--- src/rtl/wsg_voice_mixer.sv ---
// Namco-style waveform sound generator: per-voice freq/wave/vol registers, phase accumulators, shared ROM port, saturated mix.
// Latency: sample_valid pulses 3*NUM_VOICES+1 cycles after the accepted sample_tick (10 cycles for 3 voices).
// Backpressure: none; a sample_tick arriving while a frame is in flight is dropped and raises sticky overrun.
//
// Ports:
//   clk, rst          clock and asynchronous active-low reset
//   wr_en, ram_addr,  CPU write port; voice v owns BASE_ADDR+8v..+8v+7
//   cpu_data          (offsets 0-4 freq nibbles LS first, 5 wave_sel, 6 vol, 7 reserved)
//   sample_tick       one-cycle request for a new mixed sample
//   rom_addr/rom_data shared waveform ROM port {wave_sel, phase[4:0]}, data one cycle after address
//   sample_out        saturated mixed sample, held between frames
//   sample_valid      one-cycle pulse when sample_out updates
//   busy, overrun     frame in progress / sticky dropped-tick flag
//
// Optional build macro WSG_MASTER_ENABLE_EN adds a master-enable register (bit0) at
// BASE_ADDR+8*NUM_VOICES; while it is 0 the mixed sample is forced to zero but the
// accumulators keep advancing and sample_valid keeps pulsing.

module wsg_voice_mixer #(
    parameter int          NUM_VOICES = 3,
    parameter int          ACC_W      = 20,
    parameter logic [15:0] BASE_ADDR  = 16'h5040,
    parameter int          OUT_W      = 8
) (
    input  logic             clk,
    input  logic             rst,
    input  logic             wr_en,
    input  logic [15:0]      ram_addr,
    input  logic [7:0]       cpu_data,
    input  logic             sample_tick,
    output logic [7:0]       rom_addr,
    input  logic [3:0]       rom_data,
    output logic [OUT_W-1:0] sample_out,
    output logic             sample_valid,
    output logic             busy,
    output logic             overrun
);

    // Voice index width is at least one bit so a single-voice build still has a counter.
    localparam int VI_W  = (NUM_VOICES > 1) ? $clog2(NUM_VOICES) : 1;
    // Each product is at most 15*15 = 225 (8 bits); the sum grows by clog2(voices).
    localparam int SUM_W = 8 + $clog2(NUM_VOICES);
    localparam int WIN   = 8 * NUM_VOICES;
    // Common width for the saturation compare, wide enough for either operand.
    localparam int CW    = (SUM_W > OUT_W) ? SUM_W : OUT_W;

    typedef enum logic [2:0] {
        S_IDLE,
        S_ADDR,
        S_WAIT,
        S_MAC,
        S_OUT
    } state_t;

    // ------------------------------------------------------------------
    // CPU-visible voice registers
    // ------------------------------------------------------------------
    logic [19:0]     freq_q [NUM_VOICES];
    logic [2:0]      wave_q [NUM_VOICES];
    logic [3:0]      vol_q  [NUM_VOICES];

    logic [15:0]     win_off;
    logic            win_hit;
    logic [VI_W-1:0] wr_voice;
    logic [2:0]      wr_field;
    logic            out_en;
    logic            unused_cpu_hi;

    assign win_off  = ram_addr - BASE_ADDR;
    // The explicit lower-bound test keeps addresses below the window from
    // wrapping into it when BASE_ADDR is small.
    assign win_hit  = wr_en && (ram_addr >= BASE_ADDR) && (win_off < 16'(WIN));
    assign wr_voice = win_off[VI_W+2:3];
    assign wr_field = win_off[2:0];

    // Only the low nibble of the CPU byte carries register data.
    assign unused_cpu_hi = ^cpu_data[7:4];

    always_ff @(posedge clk or negedge rst) begin
        if (!rst) begin
            for (int v = 0; v < NUM_VOICES; v++) begin
                freq_q[v] <= '0;
                wave_q[v] <= '0;
                vol_q[v]  <= '0;
            end
        end else if (win_hit) begin
            // Writes land immediately, even mid-frame; the sequencer simply
            // picks up whatever is present when it reaches that voice.
            for (int v = 0; v < NUM_VOICES; v++) begin
                if (wr_voice == VI_W'(v)) begin
                    case (wr_field)
                        3'd0:    freq_q[v][3:0]   <= cpu_data[3:0];
                        3'd1:    freq_q[v][7:4]   <= cpu_data[3:0];
                        3'd2:    freq_q[v][11:8]  <= cpu_data[3:0];
                        3'd3:    freq_q[v][15:12] <= cpu_data[3:0];
                        3'd4:    freq_q[v][19:16] <= cpu_data[3:0];
                        3'd5:    wave_q[v]        <= cpu_data[2:0];
                        3'd6:    vol_q[v]         <= cpu_data[3:0];
                        default: ;
                    endcase
                end
            end
        end
    end

`ifdef WSG_MASTER_ENABLE_EN
    // Master enable sits in the slot just past the last voice.
    logic en_q;
    logic en_hit;

    assign en_hit = wr_en && (ram_addr == (BASE_ADDR + 16'(WIN)));

    always_ff @(posedge clk or negedge rst) begin
        if (!rst) begin
            en_q <= 1'b0;
        end else if (en_hit) begin
            en_q <= cpu_data[0];
        end
    end

    assign out_en = en_q;
`else
    assign out_en = 1'b1;
`endif

    // ------------------------------------------------------------------
    // Sequencer state
    // ------------------------------------------------------------------
    state_t           state_q;
    logic [VI_W-1:0]  vi_q;
    logic [SUM_W-1:0] sum_q;
    logic [ACC_W-1:0] acc_q [NUM_VOICES];
    logic [7:0]       rom_addr_q;
    logic [OUT_W-1:0] sample_out_q;
    logic             sample_valid_q;
    logic             busy_q;
    logic             overrun_q;

    // ------------------------------------------------------------------
    // Per-voice datapath for the voice currently selected by vi_q
    // ------------------------------------------------------------------
    logic [19:0]      freq_sel;
    logic [2:0]       wave_sel;
    logic [3:0]       vol_sel;
    logic [ACC_W-1:0] acc_sel;
    logic [ACC_W-1:0] acc_d;
    logic [7:0]       rom_addr_d;
    logic [7:0]       prod_d;
    logic [SUM_W-1:0] sum_d;
    logic [CW-1:0]    sum_cw;
    logic [OUT_W-1:0] sat_d;
    logic             last_voice;

    always_comb begin
        freq_sel = '0;
        wave_sel = '0;
        vol_sel  = '0;
        acc_sel  = '0;
        // Mux by comparison rather than direct indexing so a non-power-of-two
        // voice count never reads past the end of the arrays.
        for (int v = 0; v < NUM_VOICES; v++) begin
            if (vi_q == VI_W'(v)) begin
                freq_sel = freq_q[v];
                wave_sel = wave_q[v];
                vol_sel  = vol_q[v];
                acc_sel  = acc_q[v];
            end
        end
    end

    // Phase advance wraps naturally at 2^ACC_W; the top five bits index the
    // 32-entry waveform selected by wave_sel.
    assign acc_d      = acc_sel + ACC_W'(freq_sel);
    assign rom_addr_d = {wave_sel, acc_d[ACC_W-1 -: 5]};
    assign prod_d     = {4'd0, rom_data} * {4'd0, vol_sel};
    assign sum_d      = sum_q + SUM_W'(prod_d);
    assign sum_cw     = CW'(sum_d);
    assign sat_d      = (sum_cw > CW'({OUT_W{1'b1}})) ? {OUT_W{1'b1}} : sum_cw[OUT_W-1:0];
    assign last_voice = (vi_q == VI_W'(NUM_VOICES - 1));

    // ------------------------------------------------------------------
    // Frame sequencer: IDLE -> (ADDR -> WAIT -> MAC) x voices -> OUT
    // ------------------------------------------------------------------
    always_ff @(posedge clk or negedge rst) begin
        if (!rst) begin
            state_q        <= S_IDLE;
            vi_q           <= '0;
            sum_q          <= '0;
            rom_addr_q     <= '0;
            sample_out_q   <= '0;
            sample_valid_q <= 1'b0;
            busy_q         <= 1'b0;
            overrun_q      <= 1'b0;
            for (int v = 0; v < NUM_VOICES; v++) begin
                acc_q[v] <= '0;
            end
        end else begin
            sample_valid_q <= 1'b0;

            // busy_q covers ADDR through OUT, so a tick in the OUT cycle is
            // also a drop.
            if (sample_tick && busy_q) begin
                overrun_q <= 1'b1;
            end

            case (state_q)
                S_IDLE: begin
                    if (sample_tick) begin
                        state_q <= S_ADDR;
                        vi_q    <= '0;
                        sum_q   <= '0;
                        busy_q  <= 1'b1;
                    end
                end

                S_ADDR: begin
                    // Muted voices still advance so they stay phase-coherent.
                    for (int v = 0; v < NUM_VOICES; v++) begin
                        if (vi_q == VI_W'(v)) begin
                            acc_q[v] <= acc_d;
                        end
                    end
                    rom_addr_q <= rom_addr_d;
                    state_q    <= S_WAIT;
                end

                // ROM answers one cycle after it sees the address.
                S_WAIT: begin
                    state_q <= S_MAC;
                end

                S_MAC: begin
                    sum_q <= sum_d;
                    if (last_voice) begin
                        // The output register is loaded on entry to OUT so the
                        // new sample and its valid pulse are visible during the
                        // OUT cycle itself.
                        sample_out_q   <= out_en ? sat_d : '0;
                        sample_valid_q <= 1'b1;
                        state_q        <= S_OUT;
                    end else begin
                        vi_q    <= vi_q + VI_W'(1);
                        state_q <= S_ADDR;
                    end
                end

                S_OUT: begin
                    busy_q  <= 1'b0;
                    state_q <= S_IDLE;
                end

                default: begin
                    state_q <= S_IDLE;
                    busy_q  <= 1'b0;
                end
            endcase
        end
    end

    assign rom_addr     = rom_addr_q;
    assign sample_out   = sample_out_q;
    assign sample_valid = sample_valid_q;
    assign busy         = busy_q;
    assign overrun      = overrun_q;

endmodule

--- config.mk ---
export PLATFORM = ihp-sg13g2
export DESIGN_NAME = wsg_voice_mixer
export DESIGN_NICKNAME = d
export VERILOG_FILES = /design/src/rtl/wsg_voice_mixer.sv
export SDC_FILE = /design/constraint.sdc
export NUM_CORES = 1
export LEC_CHECK = 0
export ABC_AREA = 0
export BUFFER_PORTS_ARGS = -buffer_cell sg13g2_buf_2
export CORE_MARGIN = 20
export CORE_UTILIZATION = 45
export CTS_CLUSTER_SIZE = 5
export DETAILED_ROUTE_END_ITERATION = 6
export PLACE_DENSITY_LB_ADDON = 0.3
export SLEW_MARGIN = 20
export SYNTH_ARGS = -nofsm -noshare
export SYNTH_HDL_FRONTEND = slang
export SYNTH_SLANG_ARGS = --single-unit
--- constraint.sdc ---
create_clock -name clk -period 3.4 [get_ports clk]
set_input_delay 0.68 -clock clk [delete_from_list [all_inputs] [get_ports clk]]
set_output_delay 0.68 -clock clk [all_outputs]
set_load 0.05 [all_outputs]
==> summary.md, run 1 <==
| Metric | Value |
|---|---|
| Tcrit/Tclk final | 0.895 |
| Clock Latency Late Sink | 0.38 ns |
| CTS tree | done |
| Clock root buffer | buf_8 |
| Routability congestion estimate from global placement | about 0.52 |
| Antenna violation net count after detailed routing | 0 |
| Maximum vdd drop | 7170 uV |
| DR pass1 iterations | 4 |
| Layout net count | between 1000 and 1500 |
| Cells after DPL | about 1100 |
| Initial antenna violation count | 0 |
| Max Slew Vio Count | 0 |
| Antenna diodes | 0 |
| Pwr dens | 300 mW/mm^2 |
| Cts-stage hold buffer count | 0 |
| CP Cell Sequence | buf_2, nor2b_2, buf_1, a22oi_1, buf_1, nand4_1, nand3_1, a221oi_1, nand2_1, nand3_1, nand2_1, a221oi_1, o21ai_1, o21ai_1, mux2_2, a22oi_1 |
| Die Y | roughly 240 um |
| Leading area contributor after synthesis | dfrbpq_1 |
| RSZ-0062 raised after global routing | no |
| DR DRC count | 0 |
| Buf/Inv on CP | 3 |
| Hold Crit Class | reg2reg |
| Net Count, Synth | about 1100 |
| Detailed-route via count | about 7600 |
| Failing checks | fanout limit |
| Share of cells above drive strength 1 | 0.0996 |
| First-pass GRT wire length | a little under 50000 um |
| Post-Route Utilization | 0.509 |
| CP max stage delay | between 0.3 and 0.4 ns |
| Flops & latches, synth | 175 |
| Max Used Layer | Metal4 |
| Post-synthesis cell type count | 39 |
| Clock tree buffer depth | 3 |
| Maxcap violations | 0 |
| Largest cells by area after synthesis | dfrbpq_1 47%, mux2_1 13%, o21ai_1 6.0%, nand2_1 4.9%, a22oi_1 3.6% |
| Most frequent cell after synthesis | dfrbpq_1 |
| Worst Skew | about 0.0075 ns |
| Total congestion overflow | 0 |
| DR vias/cell | 6.42 |
| Initial DRC count | around 350 |
| Fmax | between 0.3 and 0.4 GHz |
| CTS clk-pin slew, worst paths | approximately 0.030 ns |
| Leak pwr | 1330 nW |
| Row count | 52 |
| Boundary Pins | 51 |
| Slew at the pin with the worst max-slew slack | between 0.5 and 0.6 ns |
| Non-Filler Instances | about 1200 |
| Yosys warns | 1 |
| Setup Viol. Count Final | 0 |
| # port buffers | 46 |
| Overall Global Routing Usage | 0.0714 |
| Full die area | approximately 0.058 sq mm |
| CP Data Arrival Time | 3.29 ns |
| Clock sinks | about 180 |
| Setup TNS | 0 ns |
| Number of global-route vias before repair | slightly below 8000 |
| Critical setup path kind | reg2reg |
| Mean Syn Cell Area | about 17 sq um |
| Slew margin rel. | 0.775 |
| Final hold vios | 0 |
| Most used flip-flop cell after synthesis | dfrbpq_1 |
| Synth Instances | ~1100 |
| Routed length per instance | around 26 um |
| Min Tclk post-route | about 3.0 ns |
| Synth cell count leaders | 175 x dfrbpq_1, 129 x mux2_1, 122 x nand2_1 |
| H-Tree Depth | 5 |
| Delay-heaviest family, CP | compound AO/OA/AOI/OAI gates |
| TritonCTS Buffers | slightly below 50 |
| Core Area | just under 0.04 sq mm |
| Crit path launch type | flop |
| Final WL | 30600 um |
| Post-DP HPWL | around 23000 um |
| Largest net degree at the start of global routing | 17 |
| Slowest CP cell | a221oi_1 |
| Routed Metal2 length | approximately 16000 um |
| Area share of the largest cell type after synthesis | 0.473 |
| DR WL Metal3 | between 10000 and 15000 um |
| Metal4 routed WL | just under 300 um |
| Crit Path Max Fanout | 8 |
| # fillers | between 2000 and 2500 |
| Status | finished with violations |
| Max-fanout violation count | 1 |
| Area Growth Syn to Fin | 10.4% |
| Seq/Total Area, Yosys | 0.473 |
| Crit end category | flop |
| Starting Density | 0.461 |
| Overall die width | 241 um |
| Crit path required time | roughly 3.6 ns |
| Synth Cell Area | approximately 0.018 sq mm |
| N_taps | 0 |
[final cells by class]
cell class,instances,area (sq um),area share
Inverter,35,196,0.00978
Sequential cell,175,8570,0.428
Clock buffer,49,1500,0.0751
Multi-Input combinational cell,758,8460,0.423
Clock inverter,15,81.6,0.00408
Timing Repair Buffer,153,1210,0.0606
[metal layers]
| layer | vias up | track usage |
|---|---|---|
| Metal1 | 4055 | - |
| Metal3 | 73 | 0.118 |
| Metal2 | 3475 | 0.173 |
| Metal4 | 0 | 0 |
| Metal5 | - | 0 |
[stage by stage]
stage | hold slack [ns] | instance area (sq um) | setup WS [ns] | power (W)
after detailed placement | 0.277 | 18400 | 0.339 | 0.00395
after floorplan | 0.260 | 18100 | 0.803 | 0.00373
after global routing | 0.295 | 20000 | 0.0438 | 0.00623
after global placement | 0.271 | 18400 | 0.395 | 0.00394
after CTS | 0.285 | 20000 | 0.322 | 0.00604
final | 0.281 | 20000 | 0.357 | 0.00601
[flip-flops by register name, indices dropped and copies added, names as in the netlist]
name / flops
acc_q: 60
freq_q: 60
vol_q: 12
sum_q: 10
wave_q: 9
rom_addr: 8
sample_out: 8
state_q: 3
vi_q: 2
busy: 1
overrun: 1
sample_valid: 1
[what timing repair did]
action                                  in CTS  in global routing
endpoints found under the setup margin       0                  2
resized for setup                            0                  0
setup buffers                                0                  1
[worst reg2reg max path, delay by kind of cell, from the launching register on]
| kind | cells | stage delay, ns |
|---|---|---|
| DFF | 1 | 0.26 |
| muxes | 1 | 0.27 |
| AOI/OAI and AO/OA | 6 | 1.18 |
| buffers and inverters | 3 | 0.49 |
| and+or+nand+nor | 6 | 0.69 |
[report_power, final]
group	internal, W	switching, W
clock	0.00141	0.000678
sequential	0.00292	0.0000534
combinational	0.000318	0.000631
total	0.00465	0.00136
[cell usage in the layout, fill, tap and decap left out, types with 3 or more instances in the layout]
master    Yosys  routed
inv_1        34      49
a21o_1        8       8
nor3_1       14      14
buf_8         6      33
buf_16        1      16
nand2_1     122     122
mux2_2        3       3
nor2_1       58      58
a22oi_1      61      61
xnor2_1      40      40
o21ai_1     119     119
or3_1         6       6
nor2b_1      13      13
a21oi_1      34      34
mux2_1      129     129
xor2_1       23      23
a221oi_1     12      12
nand3_1      32      32
dfrbpq_1    175     175
nand2b_1     14      14
buf_1        70      99
and3_1        3       3
buf_2         6      53
nand3b_1      5       5
nor4_1        9       9
nand4_1       8       8
a21oi_2       3       3
or2_1        14      14
and2_1       17      17
[worst paths after layout]
| check | from | end | slack (ns) | cells past startpoint |
|---|---|---|---|---|
| max in group asynchronous | rst | freq_q[48] | 1.95 | 5 |
| setup / recovery | vi_q[1] | sample_out[4] | 0.36 | 16 |
| hold / removal | acc_q[12] | acc_q[12] | 0.28 | 2 |
| min in group asynchronous | rst | sum_q[1] | 0.69 | 2 |
| hold reg to reg | acc_q[12] | acc_q[12] | 0.28 | 2 |
| setup reg to reg | vi_q[1] | sample_out[4] | 0.36 | 16 |
[logic make-up after synthesis]
logic type / Yosys count / share of synthesized area
AOI/OAI and AO/OA: 237 / 0.131
and+or+nand+nor: 326 / 0.153
muxes: 132 / 0.132
DFF: 175 / 0.473
xor gates and xnor gates: 63 / 0.0504
buffers and inverters: 129 / 0.0609
Power figures use the tool's default switching activity.
==> inputs of run 2 (changes only) <==
Settings changed: ABC_AREA 0 to 1.
==> summary.md, run 2 <==
| Metric | Value |
|---|---|
| Synth Instances | 1070 (+0.75%) |
| Clk pwr share | 0.305 (-0.042) |
| Switching share of power | 0.246 (+0.0197) |
| Clock tree buffer depth | 3 (unchanged) |
| Synth Cell Area | 0.0165 sq mm (-9.1%) |
| DR pass1 iterations | 4 (unchanged) |
| Crit Path Max Fanout | 8 (unchanged) |
| Post-DP HPWL | 22000 um (-5.6%) |
| Setup Viol. Count Final | 0 (unchanged) |
| Status | finished with violations |
| RSZ-0062 raised after global routing | no |
| Slew margin rel. | 0.732 (-0.0426) |
| CP startpoint | vi_q[0] |
| N_taps | 0 (unchanged) |
| Flops & latches, synth | 175 (unchanged) |
| Overall die width | 231 um (-3.9%) |
| CTS clk-pin slew, worst paths | 0.03 ns (about the same) |
| Final hold vios | 0 (unchanged) |
| Tot Pwr | 0.00679 W (+13%) |
| Routability congestion estimate from global placement | 0.529 (+2.2%) |
| Crit path required time | 3.65 ns (about the same) |
| Max Slew Vio Count | 0 (unchanged) |
| Largest cells by area after synthesis | dfrbpq_1 52%, nand2_1 11%, o21ai_1 6.3%, nor2_1 4.2%, a21oi_1 3.0% |
| Non-Filler Instances | 1218 (+2.8%) |
| Clock sinks | 175 (unchanged) |
| Antenna violation net count after detailed routing | 0 (unchanged) |
| Routed Metal2 length | 14800 um (-9.4%) |
| Final WL | 29000 um (-5.2%) |
| Slowest CP cell | dfrbpq_1 |
| Metal4 routed WL | 421 um (+43%) |
| Cells after DPL | 1154 (+3.0%) |
| Seq/Total Area, Yosys | 0.520 (+0.0472) |
| Min-delay src | overrun |
| DP Area | 0.0171 sq mm (-7.2%) |
| Clock Latency Late Sink | 0.38 ns (about the same) |
| Net Count, Synth | 1102 (+0.73%) |
| Maxcap violations | 0 (unchanged) |
| TritonCTS Buffers | 49 (unchanged) |
| Boundary Pins | 51 (unchanged) |
| Slew at the pin with the worst max-slew slack | 0.671 ns (+0.107 ns) |
| DR DRC count | 0 (unchanged) |
| # port buffers | 46 (unchanged) |
| Share of cells above drive strength 1 | 0.116 (+0.0162) |
| Power Internal | 0.00512 W (+10%) |
| Final worst slack | 0.525 ns (+0.168 ns) |
| Leak pwr | 1150 nW (-14%) |
| Leading area contributor after synthesis | dfrbpq_1 |
| Comb pwr share | 0.198 (+0.040) |
| Initial DRC count | 273 (-23%) |
| Delay-heaviest family, CP | simple AND/OR/NAND/NOR gates |
| CTS tree | done |
| Overall Global Routing Usage | 0.0735 (+0.00212) |
| Fmax | 0.348 GHz (+5.9%) |
| Place WS | 0.499 ns (+0.160 ns) |
| Full die area | 0.0536 sq mm (-7.6%) |
| Yosys warns | 1 (unchanged) |
| Area Growth Syn to Fin | 13.4% |
| Antenna diodes | 0 (unchanged) |
| Commonest non-fill, non-tap cell in the layout | nand2_1 |
| Crit path launch type | flop |
| Core Area | 0.0354 sq mm (-10%) |
| Flop pwr share | 0.497 (+0.002) |
| Row count | 49 (-5.8%) |
| Most frequent cell after synthesis | nand2_1 |
| Reg2Reg Depth | 24 (+8) |
| CP Data Arrival Time | 3.12 ns (-0.17 ns) |
| Sw power | 0.00167 W (+23%) |
| Setup TNS | 0 ns (unchanged) |
| DR WL Metal3 | 13800 um (-1.3%) |
| Crit end category | flop |
| H-Tree Depth | 5 (unchanged) |
| # fillers | 1982 (-9.4%) |
| Failing checks | fanout limit |
| Largest net degree at the start of global routing | 17 (unchanged) |
| Max Used Layer | Metal4 |
| Detailed-route via count | 7345 (-3.4%) |
| Pwr dens | 363 mW/mm^2 (+21%) |
| CP Cell Sequence | buf_1, nor2_2, nand2_1, nor2b_1, nor2_1, nand2_2, nand3_1, and2_1, xnor2_1, xnor2_1, xnor2_1, xnor2_1, o21ai_1, nand2_2, nand2_2, nand2_2, nand2_2, nand3_1, nand2_1, nand2_1, nand2_2, buf_1, nor3_2, nor2b_1 |
| Starting Density | 0.466 (+0.00498) |
| Biggest regs | acc_q x60, freq_q x60, vol_q x12 |
| Final Cell Area | 0.0187 sq mm (-6.6%) |
| CP max stage delay | 0.25 ns (-0.08 ns) |
| Number of global-route vias before repair | 7721 (-2.5%) |
| Worst R2R Start | vi_q[0] |
| Buf/Inv on CP | 2 (-1) |
| Max-fanout violation count | 1 (unchanged) |
| Clock root buffer | buf_8 |
| Area share of the largest cell type after synthesis | 0.520 (+0.0472) |
| DR vias/cell | 6.03 (-6.0%) |
| Worst path depth | 24 (+8) |
| Die Y | 231 um (-3.9%) |
| Maximum vdd drop | 6590 uV (-8.2%) |
| Cts repair resizes | 0 (unchanged) |
| Hold Crit Class | reg2reg |
| Critical setup path kind | reg2reg |
| Mean Syn Cell Area | 15.4 sq um (-9.8%) |
| Worst Skew | 0.0202 ns (+0.0127 ns) |
| Cts-stage hold buffer count | 0 (unchanged) |
| Min Tclk post-route | 2.88 ns (-0.168 ns) |
| Most used cell, CP | nand2_2 |
| Routed length per instance | 23.8 um (-7.7%) |
| Most frequent cells in the layout | 243 x nand2_1, 175 x dfrbpq_1, 114 x o21ai_1 |
| Number of post-CTS setup repair buffers | 0 (unchanged) |
| Initial antenna violation count | 0 (unchanged) |
| First-pass GRT wire length | 47400 um (-4.4%) |
| Layout net count | 1237 (+2.7%) |
| Post-synthesis cell type count | 31 (-21%) |
| Synth cell count leaders | 243 x nand2_1, 175 x dfrbpq_1, 114 x o21ai_1 |
| Hold Path Depth | 1 (-1) |
| Total congestion overflow | 0 (unchanged) |
| Most used flip-flop cell after synthesis | dfrbpq_1 |
| Tcrit/Tclk final | 0.846 (-0.0495) |
[run 2: kinds of logic after synthesis]
| logic type | synth area share |
|---|---|
| xor+xnor | 0.0387 |
| simple gates | 0.259 |
| compound gates | 0.130 |
| flops | 0.520 |
| mux | 0.00770 |
| buf+inv | 0.0446 |
[run 2: worst paths after layout]
check	endpoint	slack [ns]
worst min register to register	overrun	0.28
max in group asynchronous	freq_q[18]	1.96
worst max-delay path	sample_out[0]	0.52
min in group asynchronous	freq_q[23]	0.57
worst max register to register	sample_out[0]	0.52
worst min-delay path	overrun	0.28
[run 2: layout make-up]
type                       count  area (sq um)  share of cell area
clock buffer                  49          1500              0.0804
clock inverter                15          81.6             0.00437
inverter                      67           381              0.0204
multi-input combinational    789          7190               0.384
sequential                   175          8570               0.458
timing repair buffer         123           978              0.0523
[run 2: through the flow]
| step | utilization | hold WS, ns |
|---|---|---|
| global route | 0.529 | 0.290 |
| CTS | 0.529 | 0.284 |
| floorplan | - | 0.266 |
| global placement | 0.484 | 0.273 |
| detailed placement | 0.484 | 0.275 |
| finish | 0.529 | 0.282 |
[run 2: routing by layer]
metal / up-vias / track usage
Metal3: 74 / 0.127
Metal1: 3957 / -
Metal2: 3314 / 0.171
Metal4: 0 / 0
Metal5: - / 0
[run 2: worst register-to-register path, stage by stage (launching register included)]
cell      delay [ns]
dfrbpq_1        0.25
buf_1           0.21
nor2_2          0.14
nand2_1         0.08
nor2b_1         0.18
nor2_1          0.07
nand2_2         0.05
nand3_1         0.15
and2_1          0.14
xnor2_1         0.12
xnor2_1         0.13
xnor2_1         0.13
xnor2_1         0.13
o21ai_1         0.17
nand2_2         0.07
nand2_2         0.05
nand2_2         0.05
nand2_2         0.05
nand3_1         0.09
nand2_1         0.06
nand2_1         0.06
nand2_2         0.04
buf_1           0.21
nor3_2          0.07
nor2b_1         0.05
[run 2: power by group through the flow]
stage / registers (W) / logic [W] / clock network, W
after floorplan: 0.00349 / 0.000865 / 0
after global placement: 0.00339 / 0.00132 / 0
after detailed placement: 0.00340 / 0.00135 / 0
after CTS: 0.00338 / 0.00135 / 0.00209
after global routing: 0.00340 / 0.00151 / 0.00219
final: 0.00337 / 0.00134 / 0.00207
==> inputs of run 3 (changes only) <==
Clock period 3.4 ns to 2.7 ns, I/O delays scaled along.
==> summary.md, run 3 (synthesized netlist as in run 2, its figures left out) <==
| Metric | Value |
|---|---|
| Setup Viol. Count Final | 0 (unchanged) |
| Post-DP HPWL | 22300 um (+1.3%) |
| Worst Skew | 0.0204 ns (+0.000195 ns) |
| TritonCTS Buffers | 49 (unchanged) |
| Most frequent cells in the layout | 240 x nand2_1, 173 x dfrbpq_1, 114 x o21ai_1 |
| Hold Path Depth | 1 (unchanged) |
| Clk pwr share | 0.301 (-0.004) |
| Die Y | 231 um (unchanged) |
| Overall die width | 231 um (unchanged) |
| H-Tree Depth | 5 (unchanged) |
| Min-delay src | overrun |
| Clock tree buffer depth | 3 (unchanged) |
| CTS clk-pin slew, worst paths | 0.03 ns (about the same) |
| Reg2Reg Depth | 23 (-4.2%) |
| Maxcap violations | 0 (unchanged) |
| Switching share of power | 0.246 (about the same) |
| Slew margin rel. | 0.845 (+0.112) |
| Crit path launch type | flop |
| Delay-heaviest family, CP | simple AND/OR/NAND/NOR gates |
| Setup TNS | 0 ns (unchanged) |
| Cells after DPL | 1186 (+2.8%) |
| Number of global-route vias before repair | 7709 (-0.16%) |
| CP max stage delay | 0.21 ns (-0.04 ns) |
| Antenna diodes | 0 (unchanged) |
| Hold EP | overrun |
| Antenna violation net count after detailed routing | 0 (unchanged) |
| CP Cell Sequence | buf_1, nor2_2, nand2_1, nand3_1, buf_2, nand2_2, o21ai_1, a21oi_1, nand2b_1, xnor2_1, xnor2_1, xnor2_1, xnor2_1, o21ai_1, nand2_2, nand2_2, nand2_2, nand2_2, a21oi_1, xnor2_1, buf_8, nor3_2, nor2b_1 |
| Detailed-route via count | 7641 (+4.0%) |
| Initial DRC count | 287 (+5.1%) |
| Final worst slack | 0.135 ns (-0.390 ns) |
| Total congestion overflow | 0 (unchanged) |
| Final WL | 29900 um (+3.0%) |
| Crit Path Max Fanout | 8 (unchanged) |
| Status | finished with violations |
| Overall Global Routing Usage | 0.0740 (+0.000535) |
| Fmax | 0.390 GHz (+12%) |
| R2r setup slk | 0.13 ns (-0.39 ns) |
| Clock sinks | 175 (unchanged) |
| Buf/Inv on CP | 3 (+1) |
| Crit path required time | 2.95 ns (-0.70 ns) |
| Largest net degree at the start of global routing | 17 (unchanged) |
| # port buffers | 46 (unchanged) |
| Worst R2R End | sample_out[7] |
| Row count | 49 (unchanged) |
| First-pass GRT wire length | 47800 um (+0.67%) |
| DR vias/cell | 6.02 (-0.15%) |
| Area Growth Syn to Fin | 16.6% |
| Maximum vdd drop | 6670 uV (+1.3%) |
| Non-Filler Instances | 1269 (+4.2%) |
| Crit end category | flop |
| Share of cells above drive strength 1 | 0.129 (+0.0135) |
| Leak pwr | 1120 nW (-2.8%) |
| Power Internal | 0.00653 W (+28%) |
| Initial antenna violation count | 0 (unchanged) |
| DR DRC count | 0 (unchanged) |
| Max Slew Vio Count | 0 (unchanged) |
| Sw power | 0.00213 W (+28%) |
| Slowest CP cell | dfrbpq_2 |
| Hold Crit Class | reg2reg |
| Routed length per instance | 23.6 um (-1.1%) |
| Failing checks | fanout limit |
| Clock root buffer | buf_8 |
| Core Area | 0.0354 sq mm (unchanged) |
| N_taps | 0 (unchanged) |
| Commonest non-fill, non-tap cell in the layout | nand2_1 |
| Biggest regs | acc_q x60, freq_q x60, vol_q x12 |
| Worst R2R Start | vi_q[0] |
| Routability congestion estimate from global placement | 0.531 (+0.47%) |
| Boundary Pins | 51 (unchanged) |
| Post-Route Utilization | 0.543 (+0.0147) |
| DR pass1 iterations | 4 (unchanged) |
| Min Tclk post-route | 2.57 ns (-0.310 ns) |
| Comb pwr share | 0.208 (+0.010) |
| Critical setup path kind | reg2reg |
| Clock Latency Late Sink | 0.38 ns (about the same) |
| CP Data Arrival Time | 2.81 ns (-0.31 ns) |
| Full die area | 0.0536 sq mm (unchanged) |
| CTS tree | done |
| Layout net count | 1288 (+4.1%) |
| Max-fanout violation count | 1 (unchanged) |
| Place WS | 0.0126 ns (-0.486 ns) |
| Final hold vios | 0 (unchanged) |
| Pwr dens | 451 mW/mm^2 (+24%) |
| Starting Density | 0.466 (unchanged) |
| Tcrit/Tclk final | 0.950 (+0.104) |
| Slew at the pin with the worst max-slew slack | 0.390 ns (-0.281 ns) |
| Flop pwr share | 0.491 (-0.006) |
run 3: power groups by stage:
stage / Sequential, W / Combinational [W] / Clock (W)
floorplan: 0.00439 / 0.00109 / 0
global placement: 0.00428 / 0.00170 / 0
detailed placement: 0.00428 / 0.00173 / 0
CTS: 0.00426 / 0.00174 / 0.00264
global route: 0.00428 / 0.00202 / 0.00275
finish: 0.00425 / 0.00181 / 0.00261
run 3: repair_timing:
| item | 4_1_cts | 5_1_grt |
|---|---|---|
| hold buffers | 0 | 0 |
| setup buffers | 0 | 20 |
| pin swaps | 0 | 18 |
| endpoints found under the setup margin | 8 | 26 |
| resized for setup | 1 | 20 |
| hold endpoints to repair | 0 | 0 |
run 3: stage by stage:
step	total power, W	instance area [sq um]	hold WS (ns)
floorplan	0.00548	16500	0.266
detailed placement	0.00601	17400	0.276
CTS	0.00863	19000	0.284
global placement	0.00598	17400	0.273
global route	0.00905	19200	0.297
finish	0.00866	19200	0.280
run 3: final cells by class:
| type | count | area, sq um |
|---|---|---|
| Clock buffer | 49 | 1500 |
| Clock inverter | 15 | 81.6 |
| Fill cell | 2009 | 16200 |
| Inverter | 67 | 383 |
| Multi-Input combinational cell | 789 | 7210 |
| Sequential cell | 175 | 8580 |
| Timing Repair Buffer | 174 | 1470 |
run 3: worst max-delay path by stage:
stage                     startpoint       endpoint  slack (ns)  depth (start not counted)
after floorplan              vi_q[0]  sample_out[0]        0.32                         23
after global placement       vi_q[0]    rom_addr[3]        0.03                         27
after detailed placement     vi_q[0]  sample_out[6]        0.01                         26
after CTS                    vi_q[0]    rom_addr[3]        0.03                         27
after global routing         vi_q[0]  sample_out[7]       -0.06                         23
final                        vi_q[0]  sample_out[7]        0.13                         23
run 3: layer usage:
metal / routed length, um / global-route usage
Metal2: 15200 / 0.172
Metal5: 44 / 0
Metal4: 578 / 0
Metal3: 14100 / 0.128
run 3: worst register-to-register path: cells and delay by family (launching register included):
family / cells / stage delay, ns
and+or+nand+nor: 11 / 0.79
xor gates and xnor gates: 5 / 0.73
DFF: 1 / 0.21
AOI/OAI and AO/OA: 4 / 0.40
buffers and inverters: 3 / 0.31
